Note: the PDK is modified. The flow below ran on ASAP7 with modified .lib files, in which the cells' delays, pin capacitances and power were randomly rescaled. The results are therefore not those of the original ASAP7. The other PDK files (.lef, .gds, wire RC) are unchanged.

===== config.mk =====
export PLATFORM = asap7
export DESIGN_NAME = add_64
export DESIGN_NICKNAME = d
export VERILOG_FILES = /design/src/rtl/add_pkg.sv /design/src/rtl/full_adder.sv /design/src/rtl/add_64.sv
export SDC_FILE = /design/constraint.sdc
export NUM_CORES = 1
export LEC_CHECK = 0
export BUFFER_PORTS_ARGS = -buffer_cell BUFx2_ASAP7_75t_R
export CORE_ASPECT_RATIO = 2
export CORE_UTILIZATION = 43
export CORNER = TC
export CTS_BUF_LIST = BUFx16f_ASAP7_75t_R
export CTS_CLUSTER_DIAMETER = 40
export DETAILED_ROUTE_END_ITERATION = 10
export MAX_ROUTING_LAYER = M5
export PLACE_DENSITY = 0.79
export SYNTH_ARGS = -nofsm -noshare
export SYNTH_HDL_FRONTEND = slang
export SYNTH_SLANG_ARGS = --single-unit
export TC_NLDM_LIB_FILES = /design/modified/asap7sc7p5t_AO_RVT_TT_nldm_211120.lib /design/modified/asap7sc7p5t_INVBUF_RVT_TT_nldm_220122.lib /design/modified/asap7sc7p5t_OA_RVT_TT_nldm_211120.lib /design/modified/asap7sc7p5t_SIMPLE_RVT_TT_nldm_211120.lib /design/modified/asap7sc7p5t_SEQ_RVT_TT_nldm_220123.lib

===== constraint.sdc =====
# times in ps, capacitances in fF
create_clock -name clk -period 4180 [get_ports clk]
set_input_delay 418 -clock clk [delete_from_list [all_inputs] [get_ports clk]]
set_output_delay 418 -clock clk [all_outputs]
set_load 5 [all_outputs]

===== src/rtl/add_pkg.sv =====
// Shared width and word type for the 64-bit adder slice.
package add_pkg;

  localparam int unsigned ADD_WIDTH = 64;

  typedef logic [ADD_WIDTH-1:0] word_t;

endpackage : add_pkg


===== src/rtl/full_adder.sv =====
// One-bit full adder cell; the ripple chain in add_64 is built from these.
module full_adder (
  input  logic a,
  input  logic b,
  input  logic cin,
  output logic s,
  output logic cout
);

  always_comb begin
    s    = a ^ b ^ cin;
    cout = (a & b) | (a & cin) | (b & cin);
  end

endmodule : full_adder


===== src/rtl/add_64.sv =====
// 64-bit ripple-carry adder with a combinational result and a one-cycle registered copy.
// Optional signed-overflow flag is enabled by defining ADD_OVERFLOW_EN.
module add_64
  import add_pkg::*;
#(
  parameter int unsigned WIDTH = ADD_WIDTH
) (
  input  logic  clk,
  input  logic  rst,
  input  word_t a,
  input  word_t b,
  input  logic  cin,
  input  logic  in_valid,
  output word_t sum,
  output logic  cout,
  output word_t sum_q,
  output logic  cout_q,
  output logic  ovf_q,
  output logic  out_valid
);

  logic [WIDTH:0] carry;

  assign carry[0] = cin;

  for (genvar i = 0; i < WIDTH; i++) begin : g_bit
    full_adder u_fa (
      .a    (a[i]),
      .b    (b[i]),
      .cin  (carry[i]),
      .s    (sum[i]),
      .cout (carry[i+1])
    );
  end

  assign cout = carry[WIDTH];

  word_t sum_d;
  logic  cout_d;
  logic  valid_d;
  logic  valid_q;

  // Result registers capture only on valid operations and hold otherwise.
  always_comb begin
    sum_d   = sum_q;
    cout_d  = cout_q;
    valid_d = in_valid;
    if (in_valid) begin
      sum_d  = sum;
      cout_d = cout;
    end
  end

  always_ff @(posedge clk) begin
    if (rst) begin
      sum_q   <= '0;
      cout_q  <= 1'b0;
      valid_q <= 1'b0;
    end else begin
      sum_q   <= sum_d;
      cout_q  <= cout_d;
      valid_q <= valid_d;
    end
  end

  assign out_valid = valid_q;

`ifdef ADD_OVERFLOW_EN
  logic ovf_next;
  logic ovf_d;

  always_comb begin
    ovf_next = (a[WIDTH-1] == b[WIDTH-1]) && (sum[WIDTH-1] != a[WIDTH-1]);
    ovf_d    = ovf_q;
    if (in_valid) begin
      ovf_d = ovf_next;
    end
  end

  always_ff @(posedge clk) begin
    if (rst) begin
      ovf_q <= 1'b0;
    end else begin
      ovf_q <= ovf_d;
    end
  end
`else
  assign ovf_q = 1'b0;
`endif

endmodule : add_64


===== asap7_excerpts/config.mk =====
# From asap7/config.mk (excerpt)
# A value set with ?= is a default, which the design's own settings replace.
export DONT_USE_CELLS          = *x1p*_ASAP7* *xp*_ASAP7*
export DONT_USE_CELLS          += SDF* ICG*
export PLACE_DENSITY ?= 0.60
export MIN_ROUTING_LAYER       ?= M2
export MIN_CLK_ROUTING_LAYER   ?= M4
export MAX_ROUTING_LAYER       ?= M7

===== asap7_excerpts/tech.lef =====
# From asap7/lef/asap7_tech_1x_201209.lef (excerpt)
LAYER M2
  TYPE ROUTING ;
  DIRECTION HORIZONTAL ;
  WIDTH 0.018 ;
  PITCH 0.045 0.036 ;
END M2
LAYER M3
  TYPE ROUTING ;
  DIRECTION VERTICAL ;
  PITCH 0.036 ;
  WIDTH 0.018 ;
END M3
LAYER M4
  TYPE ROUTING ;
  DIRECTION HORIZONTAL ;
  PITCH 0.048 ;
  WIDTH 0.024 ;
END M4
LAYER M5
  TYPE ROUTING ;
  DIRECTION VERTICAL ;
  PITCH 0.048 ;
  WIDTH 0.024 ;
END M5
LAYER M6
  TYPE ROUTING ;
  DIRECTION HORIZONTAL ;
  PITCH 0.064 ;
  WIDTH 0.032 ;
END M6
LAYER M7
  TYPE ROUTING ;
  DIRECTION VERTICAL ;
  PITCH 0.064 ;
  WIDTH 0.032 ;
  TYPE ROUTING ;
  DIRECTION VERTICAL ;
END M7
# From asap7/lef/asap7sc7p5t_28_R_1x_220121a.lef (excerpt)
SITE asap7sc7p5t
  CLASS CORE ;
  SIZE 0.054 BY 0.270 ;
END asap7sc7p5t

===== asap7_excerpts/setRC.tcl =====
# From asap7/setRC.tcl (excerpt)
# kohm/um and fF/um, for estimates until the routed wires are extracted.
set_layer_rc -layer M2 -resistance 4.62311E-02 -capacitance 1.84542E-01
set_layer_rc -layer M3 -resistance 3.63251E-02 -capacitance 1.53955E-01
set_layer_rc -layer M4 -resistance 2.03083E-02 -capacitance 1.89434E-01
set_layer_rc -layer M5 -resistance 1.93005E-02 -capacitance 1.71593E-01
set_layer_rc -layer M6 -resistance 1.18619E-02 -capacitance 1.76146E-01
set_layer_rc -layer M7 -resistance 1.25311E-02 -capacitance 1.47030E-01
set_wire_rc -signal -resistance 3.23151E-02 -capacitance 1.73323E-01
set_wire_rc -clock -resistance 5.13971E-02 -capacitance 1.44549E-01

===== asap7_excerpts/modified/cells.lib =====
/* modified .lib (not the original values) */
/* Excerpt of the modified library that the flow read. Cells: for some kinds of gate, the type with
   the most instances after synthesis of run 1. It also covers part of the worst setup path after
   synthesis of run 1. Some of that path's arcs have their delay table, with only the index points
   near the path's slews and loads. Where several tables fit an arc's edges, the slowest sets its
   delay; tables that set no delay on this path are left out. The other tables are samples, cut to
   their first index points. All files have the units and conditions of the first. Other cells,
   attributes and tables are omitted. */
/* /design/modified/asap7sc7p5t_INVBUF_RVT_TT_nldm_220122.lib (modified) */
library (asap7sc7p5t_INVBUF_RVT_TT_nldm_211120) {
  delay_model : table_lookup;
  capacitive_load_unit (1,ff);
  leakage_power_unit : "1pW";
  time_unit : "1ps";
  voltage_unit : "1V";
  nom_voltage : 0.7;
  lu_table_template (delay_template_7x7_x1) {
    variable_1 : input_net_transition;
    variable_2 : total_output_net_capacitance;
  }
  power_lut_template (power_template_7x7_x1) {
    variable_1 : input_transition_time;
    variable_2 : total_output_net_capacitance;
  }
  cell (BUFx2_ASAP7_75t_R) {
    area : 0.0729;
    leakage_power () {
      value : 65.4845;
    }
    pin (Y) {
      direction : output;
      function : "A";
      max_capacitance : 92.16;
      timing () {
        related_pin : "A";
        timing_sense : positive_unate;
        timing_type : combinational;
        cell_rise (delay_template_7x7_x1) {
          index_1 ("20, 40, 80");
          index_2 ("2.88, 5.76, 11.52");
          values ( \
            "33.1695, 40.9956, 55.9519", \
            "40.352, 48.2598, 63.28", \
            "50.0344, 57.9995, 73.1004" \
          );
        }
      }
    }
    pin (A) {
      direction : input;
      capacitance : 0.475508;
    }
  }
  cell (INVx1_ASAP7_75t_R) {
    area : 0.04374;
    leakage_power () {
      value : 31.7185;
    }
    pin (Y) {
      direction : output;
      function : "!A";
      max_capacitance : 46.08;
      timing () {
        related_pin : "A";
        timing_sense : negative_unate;
        timing_type : combinational;
        cell_rise (delay_template_7x7_x1) {
          index_1 ("20, 40, 80");
          index_2 ("0.72, 1.44, 2.88, 5.76");
          values ( \
            "15.1871, 20.0019, 27.7256, 42.5193", \
            "20.5538, 27.1152, 36.9893, 52.3501", \
            "27.6198, 36.8415, 50.7503, 71.1587" \
          );
        }
        cell_fall (delay_template_7x7_x1) {
          index_1 ("20, 40, 80, 160");
          index_2 ("0.72, 1.44, 2.88, 5.76");
          values ( \
            "13.239, 17.5203, 24.1062, 36.2831", \
            "17.3824, 23.3476, 32.204, 45.9142", \
            "22.7383, 31.0704, 43.4875, 61.7567", \
            "29.4992, 40.923, 58.1188, 83.4841" \
          );
        }
      }
      internal_power () {
        related_pin : "A";
        rise_power (power_template_7x7_x1) {
          index_1 ("5, 10, 20");
          index_2 ("0.72, 1.44");
          values ( \
            "0.122792, 0.126005", \
            "0.117399, 0.12043", \
            "0.115509, 0.117425" \
          );
        }
      }
    }
    pin (A) {
      direction : input;
      capacitance : 0.595131;
    }
  }
}
/* /design/modified/asap7sc7p5t_OA_RVT_TT_nldm_211120.lib (modified) */
library (asap7sc7p5t_OA_RVT_TT_nldm_211120) {
  lu_table_template (delay_template_7x7_x1) {
    variable_1 : input_net_transition;
    variable_2 : total_output_net_capacitance;
  }
  cell (OA211x2_ASAP7_75t_R) {
    area : 0.11664;
    leakage_power () {
      value : 117.25;
    }
    pin (Y) {
      direction : output;
      function : "(A1 * B * C) + (A2 * B * C)";
      max_capacitance : 92.16;
      timing () {
        related_pin : "A1";
        timing_sense : positive_unate;
        timing_type : combinational;
        cell_rise (delay_template_7x7_x1) {
          index_1 ("5, 10, 20");
          index_2 ("1.44, 2.88");
          values ( \
            "26.0492, 30.1948", \
            "27.4444, 31.5952", \
            "30.5091, 34.6449" \
          );
        }
      }
    }
    pin (A1) {
      direction : input;
      capacitance : 0.497854;
    }
    pin (A2) {
      direction : input;
      capacitance : 0.527246;
    }
    pin (B) {
      direction : input;
      capacitance : 0.401688;
    }
    pin (C) {
      direction : input;
      capacitance : 0.412543;
    }
  }
}
/* /design/modified/asap7sc7p5t_SIMPLE_RVT_TT_nldm_211120.lib (modified) */
library (asap7sc7p5t_SIMPLE_RVT_TT_nldm_211120) {
  lu_table_template (delay_template_7x7_x1) {
    variable_1 : input_net_transition;
    variable_2 : total_output_net_capacitance;
  }
  power_lut_template (power_template_7x7_x1) {
    variable_1 : input_transition_time;
    variable_2 : total_output_net_capacitance;
  }
  cell (AND2x2_ASAP7_75t_R) {
    area : 0.08748;
    leakage_power () {
      value : 83.8802;
    }
    pin (Y) {
      direction : output;
      function : "(A * B)";
      max_capacitance : 92.16;
      timing () {
        related_pin : "A";
        timing_sense : positive_unate;
        timing_type : combinational;
        cell_rise (delay_template_7x7_x1) {
          index_1 ("5, 10");
          index_2 ("1.44, 2.88");
          values ( \
            "21.3875, 25.3314", \
            "22.7207, 26.6527" \
          );
        }
      }
    }
    pin (A) {
      direction : input;
      capacitance : 0.386661;
    }
    pin (B) {
      direction : input;
      capacitance : 0.421058;
    }
  }
  cell (FAx1_ASAP7_75t_R) {
    area : 0.20412;
    leakage_power () {
      value : 103.973;
    }
    pin (CON) {
      direction : output;
      function : "(!A * !B) + (!A * !CI) + (!B * !CI)";
      max_capacitance : 46.08;
      timing () {
        related_pin : "B";
        timing_sense : negative_unate;
        timing_type : combinational;
        when : "(!A * CI)";
        cell_rise (delay_template_7x7_x1) {
          index_1 ("5, 10, 20");
          index_2 ("0.72, 1.44");
          values ( \
            "25.9117, 33.1615", \
            "27.5404, 34.8305", \
            "31.464, 38.8227" \
          );
        }
      }
      timing () {
        related_pin : "CI";
        timing_sense : negative_unate;
        timing_type : combinational;
        when : "(A * !B)";
        cell_fall (delay_template_7x7_x1) {
          index_1 ("20, 40, 80");
          index_2 ("0.72, 1.44, 2.88, 5.76");
          values ( \
            "23.6066, 28.9989, 39.6126, 60.3016", \
            "30.552, 37.0986, 47.7048, 68.6434", \
            "39.9083, 48.4355, 62.567, 85.7272" \
          );
        }
      }
      timing () {
        related_pin : "CI";
        timing_sense : negative_unate;
        timing_type : combinational;
        when : "(!A * B)";
        cell_rise (delay_template_7x7_x1) {
          index_1 ("20, 40, 80, 160");
          index_2 ("0.72, 1.44, 2.88");
          values ( \
            "28.8629, 36.2285, 50.4971", \
            "36.8534, 44.4799, 58.7552", \
            "48.0511, 58.3251, 75.2797", \
            "63.5451, 76.9415, 99.6353" \
          );
        }
      }
      internal_power () {
        related_pin : "CI";
        when : "(!A * B)";
        rise_power (power_template_7x7_x1) {
          index_1 ("5, 10, 20");
          index_2 ("0.72, 1.44");
          values ( \
            "0.176954, 0.177641", \
            "0.175702, 0.176307", \
            "0.171882, 0.173717" \
          );
        }
      }
    }
    pin (SN) {
      direction : output;
      function : "(A * B * !CI) + (A * !B * CI) + (!A * B * CI) + (!A * !B * !CI)";
      max_capacitance : 46.08;
      timing () {
        related_pin : "CON";
        timing_sense : negative_unate;
        timing_type : combinational_rise;
        when : "(!A * !B * CI)";
        cell_rise (delay_template_7x7_x1) {
          index_1 ("80, 160");
          index_2 ("0.72, 1.44");
          values ( \
            "35.8439, 45.6335", \
            "47.6019, 60.6325" \
          );
        }
      }
    }
    pin (A) {
      direction : input;
      capacitance : 2.06446;
    }
    pin (B) {
      direction : input;
      capacitance : 2.25628;
    }
    pin (CI) {
      direction : input;
      capacitance : 1.68874;
    }
  }
  cell (NAND2x1_ASAP7_75t_R) {
    area : 0.08748;
    leakage_power () {
      value : 69.339;
    }
    pin (Y) {
      direction : output;
      function : "(!A) + (!B)";
      max_capacitance : 46.08;
      timing () {
        related_pin : "A";
        timing_sense : negative_unate;
        timing_type : combinational;
        cell_rise (delay_template_7x7_x1) {
          index_1 ("5, 10");
          index_2 ("0.72, 1.44, 2.88");
          values ( \
            "16.0845, 20.679, 29.6403", \
            "18.7434, 23.4887, 32.4201" \
          );
        }
      }
    }
    pin (A) {
      direction : input;
      capacitance : 1.0595;
    }
    pin (B) {
      direction : input;
      capacitance : 1.05965;
    }
  }
  cell (NOR2x1_ASAP7_75t_R) {
    area : 0.08748;
    leakage_power () {
      value : 41.0314;
    }
    pin (Y) {
      direction : output;
      function : "(!A * !B)";
      max_capacitance : 46.08;
      timing () {
        related_pin : "A";
        timing_sense : negative_unate;
        timing_type : combinational;
        cell_rise (delay_template_7x7_x1) {
          index_1 ("5, 10, 20");
          index_2 ("0.72, 1.44");
          values ( \
            "9.68598, 12.614", \
            "11.2552, 14.2064", \
            "13.7466, 17.0305" \
          );
        }
      }
    }
    pin (A) {
      direction : input;
      capacitance : 1.07146;
    }
    pin (B) {
      direction : input;
      capacitance : 1.08838;
    }
  }
  cell (TIELOx1_ASAP7_75t_R) {
    area : 0.04374;
    leakage_power () {
      value : 1.52314;
    }
    pin (L) {
      direction : output;
      function : "0";
    }
  }
}
/* /design/modified/asap7sc7p5t_SEQ_RVT_TT_nldm_220123.lib (modified) */
library (asap7sc7p5t_SEQ_RVT_TT_nldm_220123) {
  lu_table_template (delay_template_7x7) {
    variable_1 : input_net_transition;
    variable_2 : total_output_net_capacitance;
  }
  power_lut_template (passive_power_template_7x1) {
    variable_1 : input_transition_time;
  }
  cell (DFFHQNx1_ASAP7_75t_R) {
    area : 0.2916;
    leakage_power () {
      value : 197.574;
    }
    pin (QN) {
      direction : output;
      function : "IQN";
      max_capacitance : 46.08;
      timing () {
        related_pin : "CLK";
        timing_sense : non_unate;
        timing_type : rising_edge;
        cell_rise (delay_template_7x7) {
          index_1 ("5, 10, 20");
          index_2 ("0.72, 1.44");
          values ( \
            "42.197, 46.5827", \
            "43.7502, 48.1407", \
            "46.6826, 51.0745" \
          );
        }
      }
    }
    pin (CLK) {
      direction : input;
      capacitance : 0.460494;
      internal_power () {
        when : "(!D * !QN)";
        fall_power (passive_power_template_7x1) {
          index_1 ("5, 10");
          values ( \
            "0.367256, 0.365059" \
          );
        }
      }
    }
    pin (D) {
      direction : input;
      capacitance : 0.542057;
    }
    ff (IQN,IQNN) {
      clocked_on : "CLK";
      next_state : "!D";
    }
  }
}

(results with the modified .lib)
Yosys cells after proc, flatten, opt, wreduce, memory -nomap -nowiden --
Index checks and enable logic that the tools add are counted.
Storage, ports and cells: logic and storage cells 451, input port bits 132, bits in registers 66
Operators by class: bitwise logic cells 448
Operators with widths (number):
- $and A1 B1 Y1 | 192
- $or A1 B1 Y1 | 128
- $xor A1 B1 Y1 | 128

Longest topological paths before layout --
Gate-level depths: netlist of run 1.
word-level depth 192, mapped depth 106, mapped depth without buffers 106

Cells and area by module --
A second synthesis of run 1 with hierarchy kept.
Second synthesis, totals: cells, all modules 544, area, all modules 66.033 um^2
By module, submodules not included:
- add_64 | cells an instance 352, area an instance 43.638 um^2, instances 1, sequential area each 19.246 um^2
- full_adder | cells an instance 3, area an instance 0.350 um^2, instances 64, sequential area each 0.000 um^2

Worst setup path after synthesis of run 1 --
OpenSTA, ideal clock, no wires.
path kind input to output, from input b[0], to output sum[63], setup slack -197.2 ps, data arrival time 3959.2 ps, cell stages on the path 105, buffers on the path 1, path through FAx1 -> INVx1 -> FAx1 -> INVx1 -> FAx1 -> INVx1 -> FAx1 -> INVx1 -> FAx1 -> INVx1 -> FAx1 -> INVx1 -> FAx1 -> INVx1 -> FAx1 -> INVx1 -> FAx1 -> INVx1 -> [69 not listed] -> INVx1 -> FAx1 -> INVx1 -> FAx1 -> INVx1 -> FAx1 -> FAx1 -> FAx1 -> FAx1 -> FAx1 -> INVx1 -> FAx1 -> FAx1 -> INVx1 -> FAx1 -> INVx1 -> FAx1 -> BUFx2
On the way: longest elaborated chain between the ends 190, elaborated cells between the ends (all ways) 253, classes of those cells bitwise (253)
RTL lines:
- from (decl) | RTL line add_64.sv:11 | input word_t b,
- $and A1 B1 Y1 | RTL line full_adder.sv:12 | cout = (a & b) | (a & cin) | (b & cin);
- $or A1 B1 Y1 | RTL line full_adder.sv:12
- $or A1 B1 Y1 (*) | RTL line full_adder.sv:12
- $and A1 B1 Y1 | RTL line full_adder.sv:12
- $or A1 B1 Y1 | RTL line full_adder.sv:12
- $or A1 B1 Y1 (*) | RTL line full_adder.sv:12
- $and A1 B1 Y1 | RTL line full_adder.sv:12
- $or A1 B1 Y1 | RTL line full_adder.sv:12
- [174 not listed]
- $or A1 B1 Y1 (*) | RTL line full_adder.sv:12
- $and A1 B1 Y1 | RTL line full_adder.sv:12
- $or A1 B1 Y1 | RTL line full_adder.sv:12
- $or A1 B1 Y1 (*) | RTL line full_adder.sv:12
- $and A1 B1 Y1 | RTL line full_adder.sv:12
- $or A1 B1 Y1 | RTL line full_adder.sv:12
- $or A1 B1 Y1 (*) | RTL line full_adder.sv:12
- $xor A1 B1 Y1 (*) | RTL line full_adder.sv:11 | s = a ^ b ^ cin;
- to (decl) | RTL line add_64.sv:14 | output word_t sum,
Every way passes the cells marked *; elsewhere a longest branch is shown, timed or not.

Worst setup path after layout of run 1 --
Same ends and word-level chain as after synthesis.

Use of the excerpt's cells after synthesis of run 1 --
Instances and area:
- INVx1 | number 191, total area 8.354 um^2
- BUFx2 | number 77, total area 5.613 um^2
- DFFHQNx1 | number 66, total area 19.246 um^2
- FAx1 | number 64, total area 13.064 um^2
- OA211x2 | number 44, total area 5.132 um^2
- NAND2x1 | number 44, total area 3.849 um^2
- AND2x2 | number 22, total area 1.925 um^2
- NOR2x1 | number 21, total area 1.837 um^2
- TIELOx1 | number 1, total area 0.044 um^2
- other types (5) | number 31, total area 3.339 um^2
- total | number 561, total area 62.402 um^2

Slew, load and delay along the worst setup path after synthesis of run 1 --
OpenSTA, ideal clock, no wires.
Launch: path kind input to output, arrival at the input port 418.0 ps
Arc by arc:
- FAx1 | arc B to CON, transitions fall to rise, input slew 0.0 ps, output load 0.60 fF, arc delay 23.0 ps
- INVx1 | arc A to Y, transitions rise to fall, input slew 40.6 ps, output load 1.69 fF, arc delay 25.0 ps
- FAx1 | arc CI to CON, transitions fall to rise, input slew 27.5 ps, output load 0.60 fF, arc delay 30.6 ps
- INVx1 | arc A to Y, transitions rise to fall, input slew 44.8 ps, output load 1.69 fF, arc delay 25.9 ps
- FAx1 | arc CI to CON, transitions fall to rise, input slew 28.6 ps, output load 0.60 fF, arc delay 31.0 ps
- INVx1 | arc A to Y, transitions rise to fall, input slew 45.1 ps, output load 1.69 fF, arc delay 25.9 ps
- FAx1 | arc CI to CON, transitions fall to rise, input slew 28.7 ps, output load 0.60 fF, arc delay 31.0 ps
- INVx1 | arc A to Y, transitions rise to fall, input slew 45.2 ps, output load 1.69 fF, arc delay 26.0 ps
- FAx1 | arc CI to CON, transitions fall to rise, input slew 28.7 ps, output load 0.60 fF, arc delay 31.0 ps
- INVx1 | arc A to Y, transitions rise to fall, input slew 45.2 ps, output load 1.69 fF, arc delay 26.0 ps
- FAx1 | arc CI to CON, transitions fall to rise, input slew 28.7 ps, output load 0.60 fF, arc delay 31.0 ps
- INVx1 | arc A to Y, transitions rise to fall, input slew 45.2 ps, output load 1.69 fF, arc delay 26.0 ps
- [82 not listed]
- FAx1 | arc CI to CON, transitions fall to rise, input slew 56.1 ps, output load 1.69 fF, arc delay 52.7 ps
- FAx1 | arc CI to CON, transitions rise to fall, input slew 72.2 ps, output load 1.69 fF, arc delay 48.6 ps
- FAx1 | arc CI to CON, transitions fall to rise, input slew 58.7 ps, output load 0.60 fF, arc delay 40.5 ps
- INVx1 | arc A to Y, transitions rise to fall, input slew 55.7 ps, output load 1.69 fF, arc delay 28.1 ps
- FAx1 | arc CI to CON, transitions fall to rise, input slew 31.4 ps, output load 1.69 fF, arc delay 43.4 ps
- FAx1 | arc CI to CON, transitions rise to fall, input slew 64.8 ps, output load 0.59 fF, arc delay 35.0 ps
- INVx1 | arc A to Y, transitions fall to rise, input slew 41.7 ps, output load 1.69 fF, arc delay 29.3 ps
- FAx1 | arc CI to CON, transitions rise to fall, input slew 33.7 ps, output load 0.59 fF, arc delay 27.3 ps
- INVx1 | arc A to Y, transitions fall to rise, input slew 32.6 ps, output load 1.69 fF, arc delay 26.0 ps
- FAx1 | arc CI to CON, transitions rise to fall, input slew 30.4 ps, output load 5.42 fF, arc delay 62.2 ps
- FAx1 | arc CON to SN, transitions fall to rise, input slew 99.6 ps, output load 0.90 fF, arc delay 41.3 ps
- BUFx2 | arc A to Y, transitions rise to rise, input slew 54.0 ps, output load 5.00 fF, arc delay 49.6 ps
At the end point: data arrival time 3959.2 ps, data required time 3762.0 ps, setup slack -197.2 ps

(results with the modified .lib)
==> impl_metrics.tcl, run 1 <==
set metrics [dict create \
    status "complete, but fails checks" \
    failed_checks "negative setup slack" \
    cpMostUsedCell "FAx1" \
    worstSetupPathType "in2out" \
    powerDensity_nw_per_um2 820 \
    synth_top_area_cell "DFFHQNx1" \
    area_delta_synth_final_pct 34.7 \
    die_height_um 19.0 \
    clk_pin_slew_ps 13 \
    ir_drop_uv 280 \
    worst_pin_slew_ps 278 \
    synth_warnings 1 \
    worst_path_max_delay_cell "FAx1" \
    grt_pass1_vias 4833 \
    coreArea_sq_um 142 \
    post_dp_cell_area_sq_um 79.0 \
    hold_violations 0 \
    grt.overflow.total 0 \
    synth_area_per_cell_sq_um 0.111 \
    r2r_slack_ps 4079 \
    hold_depth 2 \
    relSlewSlack_pct 13.2 \
    antenna_cells 0 \
    setup_viol 8 \
    crit_required_ps 3762 \
    portBuffers 262 \
    ff2ff_path_depth 2 \
    slowest_delay_ps 69 \
    final_area_sq_um 84.0 \
    place_ws_ps -384 \
    fin_util_pct 59.2 \
    ant_nets 0 \
    drt_pass1_iterations 4 \
    synth_nets 757 \
    wl_per_cell_um 1.61 \
    start_util_pct 44.0 \
    worst_ep_arrival_time_ps 4096 \
    clock_path_buffers 2 \
    clkLatencyLatePin_ps 59 \
    cts_buffers 9 \
    setup-tns-final_ps -1525 \
    ios 264 \
    cts.root.buffer_cell "BUFx16f" \
    drc 0 \
    synth-seq-cells 66 \
    netlist_area_sq_um 62.4 \
    mostFrequentLayoutCell "BUFx2" \
    ys_top_cells_by_area "DFFHQNx1 (31%), FAx1 (21%), INVx1 (13%)" \
    track_usage_pct 11.6 \
    layout-drive-gt1-share_pct 49.7 \
    maxSlewViolCount 0 \
    dp.cells 867 \
    cellLeakagePower_nw 40.3 \
    fin_worst_skew_ps 0 \
    fill_cells 756 \
    vias_per_cell 5.20 \
    layout_setup_ws_ps -334 \
    fin_cells 894 \
    end_kind "output port" \
    cts_tree "built" \
    max_freq_mhz 222 \
    layout.nets 961 \
    seq_area_frac_synth_pct 30.8 \
    period_minus_slack_ps 4514 \
    dr.first_iter.drc_count 120 \
    ys_types 14 \
    cp_max_fo 2 \
    hold_end "sum_q[32]" \
    rsz0062_at_grt "yes" \
    final_cell_mix "BUFx2 (247), INVx1 (191), DFFHQNx1 (66), FAx1 (64)" \
    die_area_sq_um 200 \
    maxCapViolations 0 \
    synthCells 561 \
    min_period_over_period_pct 108 \
    synth_top_area_share_pct 30.8 \
    dr_total_vias 4653 \
    hold_path.class "reg2reg" \
    rows 62 \
    hpwl_um 1200 \
    htreeDepth 3 \
    reg2reg_from "sum_q[10]" \
    grt_max_degree 79 \
    routabilityCongestion 0.658 \
    startpoint_type "primary input" \
    grt_pass1_wl_um 2280 \
    clock_sinks 66 \
    die_w_um 10.5 \
    hp-start "sum_q[32]" \
    wl_um 1440 \
    r2r_end "sum_q[10]" \
]
## synthesized netlist by cell type
master and n:
AND2x2 22, BUFx12f 1, BUFx2 77, BUFx3 6, BUFx4f 1, BUFx6f 2
DFFHQNx1 66, FAx1 64, INVx1 191, NAND2x1 44, NOR2x1 21, OA211x2 44
OA21x2 21, TIELOx1 1
## where the power goes
| part | internal (mW) | switching (mW) |
|---|---|---|
| clock | 0.0126 | 0.00827 |
| sequential | 0.0136 | 0.000737 |
| combinational | 0.0121 | 0.0216 |
## sequential cells by signal, summed over array words and instances, names as in the netlist
signal	flops
cout_q	1
out_valid	1
sum_q	64
## layout make-up
type                            count  area (sq um)  share of cell area, %
Inverter                          191          8.37                   9.96
Clock buffer                        9          2.89                   3.44
Sequential cell                    66          19.2                   22.9
Timing Repair Buffer              280          21.3                   25.4
Tap cell                          124          3.62                   4.30
Clock inverter                      7         0.467                  0.555
Tie cell                            1        0.0437                 0.0520
Multi-Input combinational cell    216          28.1                   33.4
## logic make-up (layout without fill, tap and decap cells)
family          count (synthesis)  in the layout  synth area share [%]
compound gates                 65             65                  11.7
fa+ha+maj                      64             64                  20.9
buf+inv                       278            487                  24.3
flops                          66             66                  30.8
other cells                     1              1                0.0701
simple gates                   87             87                  12.2
## worst max path at each step
| stage | startpoint | to | slack, ps | depth (start not counted) |
|---|---|---|---|---|
| floorplan | b[0] | sum[63] | -197 | 105 |
| global placement | b[0] | sum[63] | -325 | 106 |
| detailed placement | b[0] | sum[63] | -384 | 106 |
| CTS | b[0] | sum[63] | -381 | 106 |
| global route | b[0] | sum[63] | -526 | 106 |
| finish | b[0] | sum[63] | -334 | 106 |
## worst max-delay path: cells and delay by family
family     cells  cell delay [ps]
buf+inv       42             1174
fa+ha+maj     64             2493
## what timing repair did
action	in CTS	in global routing
pin swaps	0	1
endpoints found under the setup margin	9	14
hold endpoints to repair	0	0
setup buffers	6	6
hold buffers	0	0
resized for setup	18	6
## metal layers
metal / track usage, % / vias to the layer above / routed length [um]
M1: - / 1797 / -
M2: 16.0 / 2358 / 427
M3: 18.2 / 330 / 707
M4: 3.57 / 168 / 138
M5: 6.08 / 0 / 165
M6: - / 0 / 0
M7: - / - / 0
## per-stage QoR
step	hold WS (ps)	total power, mW
CTS	68.8	0.0689
global route	69.9	0.0713
detailed placement	68.2	0.0473
floorplan	66.6	0.0408
finish	68.4	0.0689
global placement	68.2	0.0471
Note: power is estimated with default switching activity, not from simulation.
==> inputs of run 2 (changes only) <==
==> constraint.sdc (replaced) <==
# times in ps, capacitances in fF
create_clock -name clk -period 4070 [get_ports clk]
set_input_delay 407 -clock clk [delete_from_list [all_inputs] [get_ports clk]]
set_output_delay 407 -clock clk [all_outputs]
set_load 5 [all_outputs]
(results with the modified .lib)
==> impl_metrics.tcl, run 2 (synthesis gave the netlist of run 1 again) <==
set metrics [dict create \
    status "complete, but fails checks" \
    failed_checks "negative setup slack" \
    drc 0 \
    cp.buffers_inverters 42 \
    clkLatencyLatePin_ps 59 \
    largest_register_ffs 64 \
    worst_ep_arrival_time_ps 4115 \
    mostFrequentLayoutCell "BUFx2" \
    post_dp_cell_area_sq_um 79.3 \
    hold_buffers 0 \
    grt.overflow.total 0 \
    top_register "sum_q" \
    rsz0062_at_grt "yes" \
    setup_viol 11 \
    grt_pass1_vias 4920 \
    powerDensity_nw_per_um2 839 \
    rows 62 \
    layout-drive-gt1-share_pct 49.9 \
    cpMostUsedCell "FAx1" \
    cts_tree "built" \
    worst_pin_slew_ps 244 \
    hold_depth 2 \
    die_height_um 19.0 \
    layout_setup_ws_ps -452 \
    crit_required_ps 3663 \
    maxCapViolations 0 \
    grt_max_degree 87 \
    track_usage_pct 11.5 \
    vias_per_cell 5.15 \
    portBuffers 262 \
    ir_drop_uv 278 \
    antenna_cells 0 \
    wl_per_cell_um 1.58 \
    relSlewSlack_pct 23.6 \
    dr.first_iter.drc_count 115 \
    startpoint_type "primary input" \
    clock_sinks 66 \
    hold_path.class "reg2reg" \
    min_period_over_period_pct 111 \
    area_delta_synth_final_pct 35.1 \
    die_area_sq_um 200 \
    cts_buffers 9 \
    hold_violations 0 \
    fin_worst_skew_ps 0 \
    dr_total_vias 4617 \
    coreArea_sq_um 142 \
    ios 264 \
    slowest_delay_ps 78 \
    start_util_pct 44.0 \
    ant_nets 0 \
    die_w_um 10.5 \
    layout.nets 964 \
    cts.root.buffer_cell "BUFx16f" \
    path_depth 106 \
    clock_path_buffers 2 \
    htreeDepth 3 \
    setup-tns-final_ps -2448 \
    hpwl_um 1210 \
    clk_pin_slew_ps 13 \
    cp_max_fo 2 \
    final_cell_mix "BUFx2 (246), INVx1 (191), DFFHQNx1 (66), FAx1 (64)" \
    worst_path_max_delay_cell "FAx1" \
    routabilityCongestion 0.662 \
    period_minus_slack_ps 4522 \
    wl_um 1420 \
    critPathTopFamily "adder cells" \
    max_freq_mhz 221 \
    grt_pass1_wl_um 2250 \
    end_kind "output port" \
    final_area_sq_um 84.3 \
    drt_pass1_iterations 3 \
    worstSetupPathType "in2out" \
    p_total_uw 70.7 \
    ff2ff_path_depth 2 \
    cellLeakagePower_nw 40.5 \
    maxSlewViolCount 0 \
]
run 2: cell types whose count changed in the layout (fill, tap and decap cells not counted), sizes merged:
cell | before | now
BUF | 289 | 292
INV | 198 | 197
run 2: worst paths after layout:
| kind | from | end | slack, ps |
|---|---|---|---|
| max | b[0] | sum[63] | -452 |
| min | sum_q[31] | sum_q[31] | 68 |
| max reg2reg | sum_q[44] | sum_q[44] | 3969 |
| min reg2reg | sum_q[31] | sum_q[31] | 68 |
run 2: where the power goes:
part	switching, mW	internal, mW	total, mW
Sequential	0.000759	0.0140	0.0148
Combinational	0.0222	0.0125	0.0348
Clock	0.00828	0.0129	0.0212
Total	0.0313	0.0394	0.0707
run 2: area by class of cell:
class                   count  area, sq um
fillers                   733         57.6
inverters                 191         8.37
multi-input cells         216         28.1
well taps                 124         3.62
flip-flops and latches     66         19.2
clock inverters             6        0.437
tie cells                   1       0.0437
repair buffers            283         21.6
clock buffers               9         2.89
run 2: metrics by stage:
stage,cells,hold WS [ps],util [%],setup WS (ps)
after detailed placement,870,68.2,55.9,-490
final,896,68.5,59.4,-452
after global routing,896,70.6,59.4,-652
after global placement,870,68.3,55.9,-431
after floorplan,561,66.6,-,-285
after CTS,893,68.8,59.0,-484
run 2: what timing repair did:
action,CTS,global route
endpoints found under the setup margin,11,18
setup buffers,8,7
cloned,0,0
pin swaps,0,0
resized for setup,19,6
run 2: worst min-delay path: cells and delay by family, from the launching register on:
family,cells,cell delay (ps)
flops,1,46
compound gates,1,23
simple gates,1,11
run 2: routing by layer:
metal	global-route usage [%]	vias up	wire (um)
M1	-	1802	-
M2	15.4	2311	426
M3	18.3	342	682
M4	3.36	162	136
M5	6.13	0	175
M6	-	0	0
M7	-	-	0
==> inputs of run 3 (changes only) <==
--- a/config.mk
+++ b/config.mk
@@ -12,6 +12,7 @@
 export CTS_BUF_LIST = BUFx16f_ASAP7_75t_R
 export CTS_CLUSTER_DIAMETER = 40
 export DETAILED_ROUTE_END_ITERATION = 10
+export GPL_TIMING_DRIVEN = 0
 export MAX_ROUTING_LAYER = M5
 export PLACE_DENSITY = 0.79
 export SYNTH_ARGS = -nofsm -noshare
(results with the modified .lib)
==> impl_metrics.tcl, run 3 (synthesis gave the netlist of run 1 again) <==
set metrics [dict create \
    wl_per_cell_um 1.67 \
    ios 264 \
    worst_path_max_delay_cell "FAx1" \
    worstSetupPathType "in2out" \
    setup-tns-final_ps -2550 \
    coreArea_sq_um 142 \
    rows 62 \
    routabilityCongestion 0.663 \
    hold_violations 0 \
    cts.root.buffer_cell "BUFx16f" \
    cts_tree "built" \
    largest_register_ffs 64 \
    cp_max_fo 2 \
    hold_buffers 0 \
    powerDensity_nw_per_um2 825 \
    drc 0 \
    die_area_sq_um 200 \
    rsz0062_at_grt "yes" \
    cellLeakagePower_nw 43.8 \
    slowest_delay_ps 71 \
    clock_sinks 66 \
    die_height_um 19.0 \
    setup_viol 11 \
    max_freq_mhz 220 \
    maxCapViolations 0 \
    hpwl_um 1410 \
    dr.first_iter.drc_count 77 \
    maxSlewViolCount 0 \
    start_util_pct 44.0 \
    wl_um 1630 \
    end_kind "output port" \
    layout_setup_ws_ps -471 \
    mostFrequentLayoutCell "BUFx2" \
    failed_checks "negative setup slack" \
    status "complete, but fails checks" \
    dr_total_vias 5036 \
    startpoint_type "primary input" \
    grt_pass1_wl_um 2610 \
    relSlewSlack_pct 67.4 \
    p_total_uw 75.0 \
    final_cell_mix "BUFx2 (312), INVx1 (191), DFFHQNx1 (66), FAx1 (64)" \
    layout-drive-gt1-share_pct 54.5 \
    worst_pin_slew_ps 104 \
    clk_pin_slew_ps 13 \
    track_usage_pct 13.5 \
    grt_pass1_vias 5396 \
    worst_ep_arrival_time_ps 4134 \
    ant_nets 0 \
    cpMostUsedCell "FAx1" \
    min_period_over_period_pct 112 \
    layout.nets 1043 \
    area_delta_synth_final_pct 45.6 \
    cts_buffers 9 \
    grt_max_degree 12 \
    top_register "sum_q" \
    htreeDepth 3 \
    crit_required_ps 3663 \
    die_w_um 10.5 \
    antenna_cells 0 \
    drt_pass1_iterations 3 \
    hold_path.class "reg2reg" \
    portBuffers 261 \
    clkLatencyLatePin_ps 59 \
    fin_worst_skew_ps 0 \
    fill_cells 798 \
    clock_path_buffers 2 \
    grt.overflow.total 0 \
    vias_per_cell 5.17 \
    period_minus_slack_ps 4541 \
    ir_drop_uv 307 \
    place_ws_ps -518 \
]
==> run 3: final timing paths <==
path	start	end	slack, ps	depth (start not counted)
worst max-delay path	b[0]	sum[63]	-471	107
worst min-delay path	sum_q[22]	sum_q[22]	69	2
worst max register to register	sum_q[46]	sum_q[46]	3969	2
worst min register to register	sum_q[22]	sum_q[22]	69	2
==> run 3: timing repair <==
item                       4_1_cts  5_1_grt
gates resized for setup         34        8
cloned                           0        0
setup buffers                   29        5
setup endpoints to repair       13       19
pin swaps                        1       13
==> run 3: final cells by class <==
class	instances	area [sq um]	share of cell area, %
multi-input combinational	216	28.1	30.9
timing repair buffer	285	22.1	24.4
sequential	66	19.2	21.2
inverter	191	8.35	9.19
buffer	77	6.08	6.69
tap	124	3.62	3.98
clock buffer	9	2.89	3.18
clock inverter	6	0.437	0.481
tie	1	0.0437	0.0481
==> run 3: power by group <==
part | switching, mW | internal (mW)
logic | 0.0234 | 0.0155
registers | 0.000774 | 0.0140
clock network | 0.00842 | 0.0129
total | 0.0326 | 0.0424
==> run 3: worst max-delay path, delay by kind of cell <==
family     cells  cell delay, ps
fa+ha+maj     64            2516
buf+inv       43            1200
==> run 3: stage by stage <==
stage | std cells | cell area (sq um) | util (%) | hold WS (ps)
finish | 975 | 90.9 | 64.0 | 68.6
global placement | 946 | 85.1 | 60.0 | 68.1
CTS | 983 | 91.3 | 64.3 | 68.8
floorplan | 561 | 62.5 | - | 66.6
global route | 975 | 90.9 | 64.0 | 70.7
detailed placement | 946 | 85.1 | 60.0 | 68.4
==> run 3: per-layer routing <==
| layer | wire [um] | vias up | GRT usage, % |
|---|---|---|---|
| M1 | - | 1960 | - |
| M2 | 480 | 2554 | 17.8 |
| M3 | 830 | 369 | 23.1 |
| M4 | 147 | 153 | 3.47 |
| M5 | 171 | 0 | 5.76 |
| M6 | 0 | 0 | - |
| M7 | 0 | - | - |
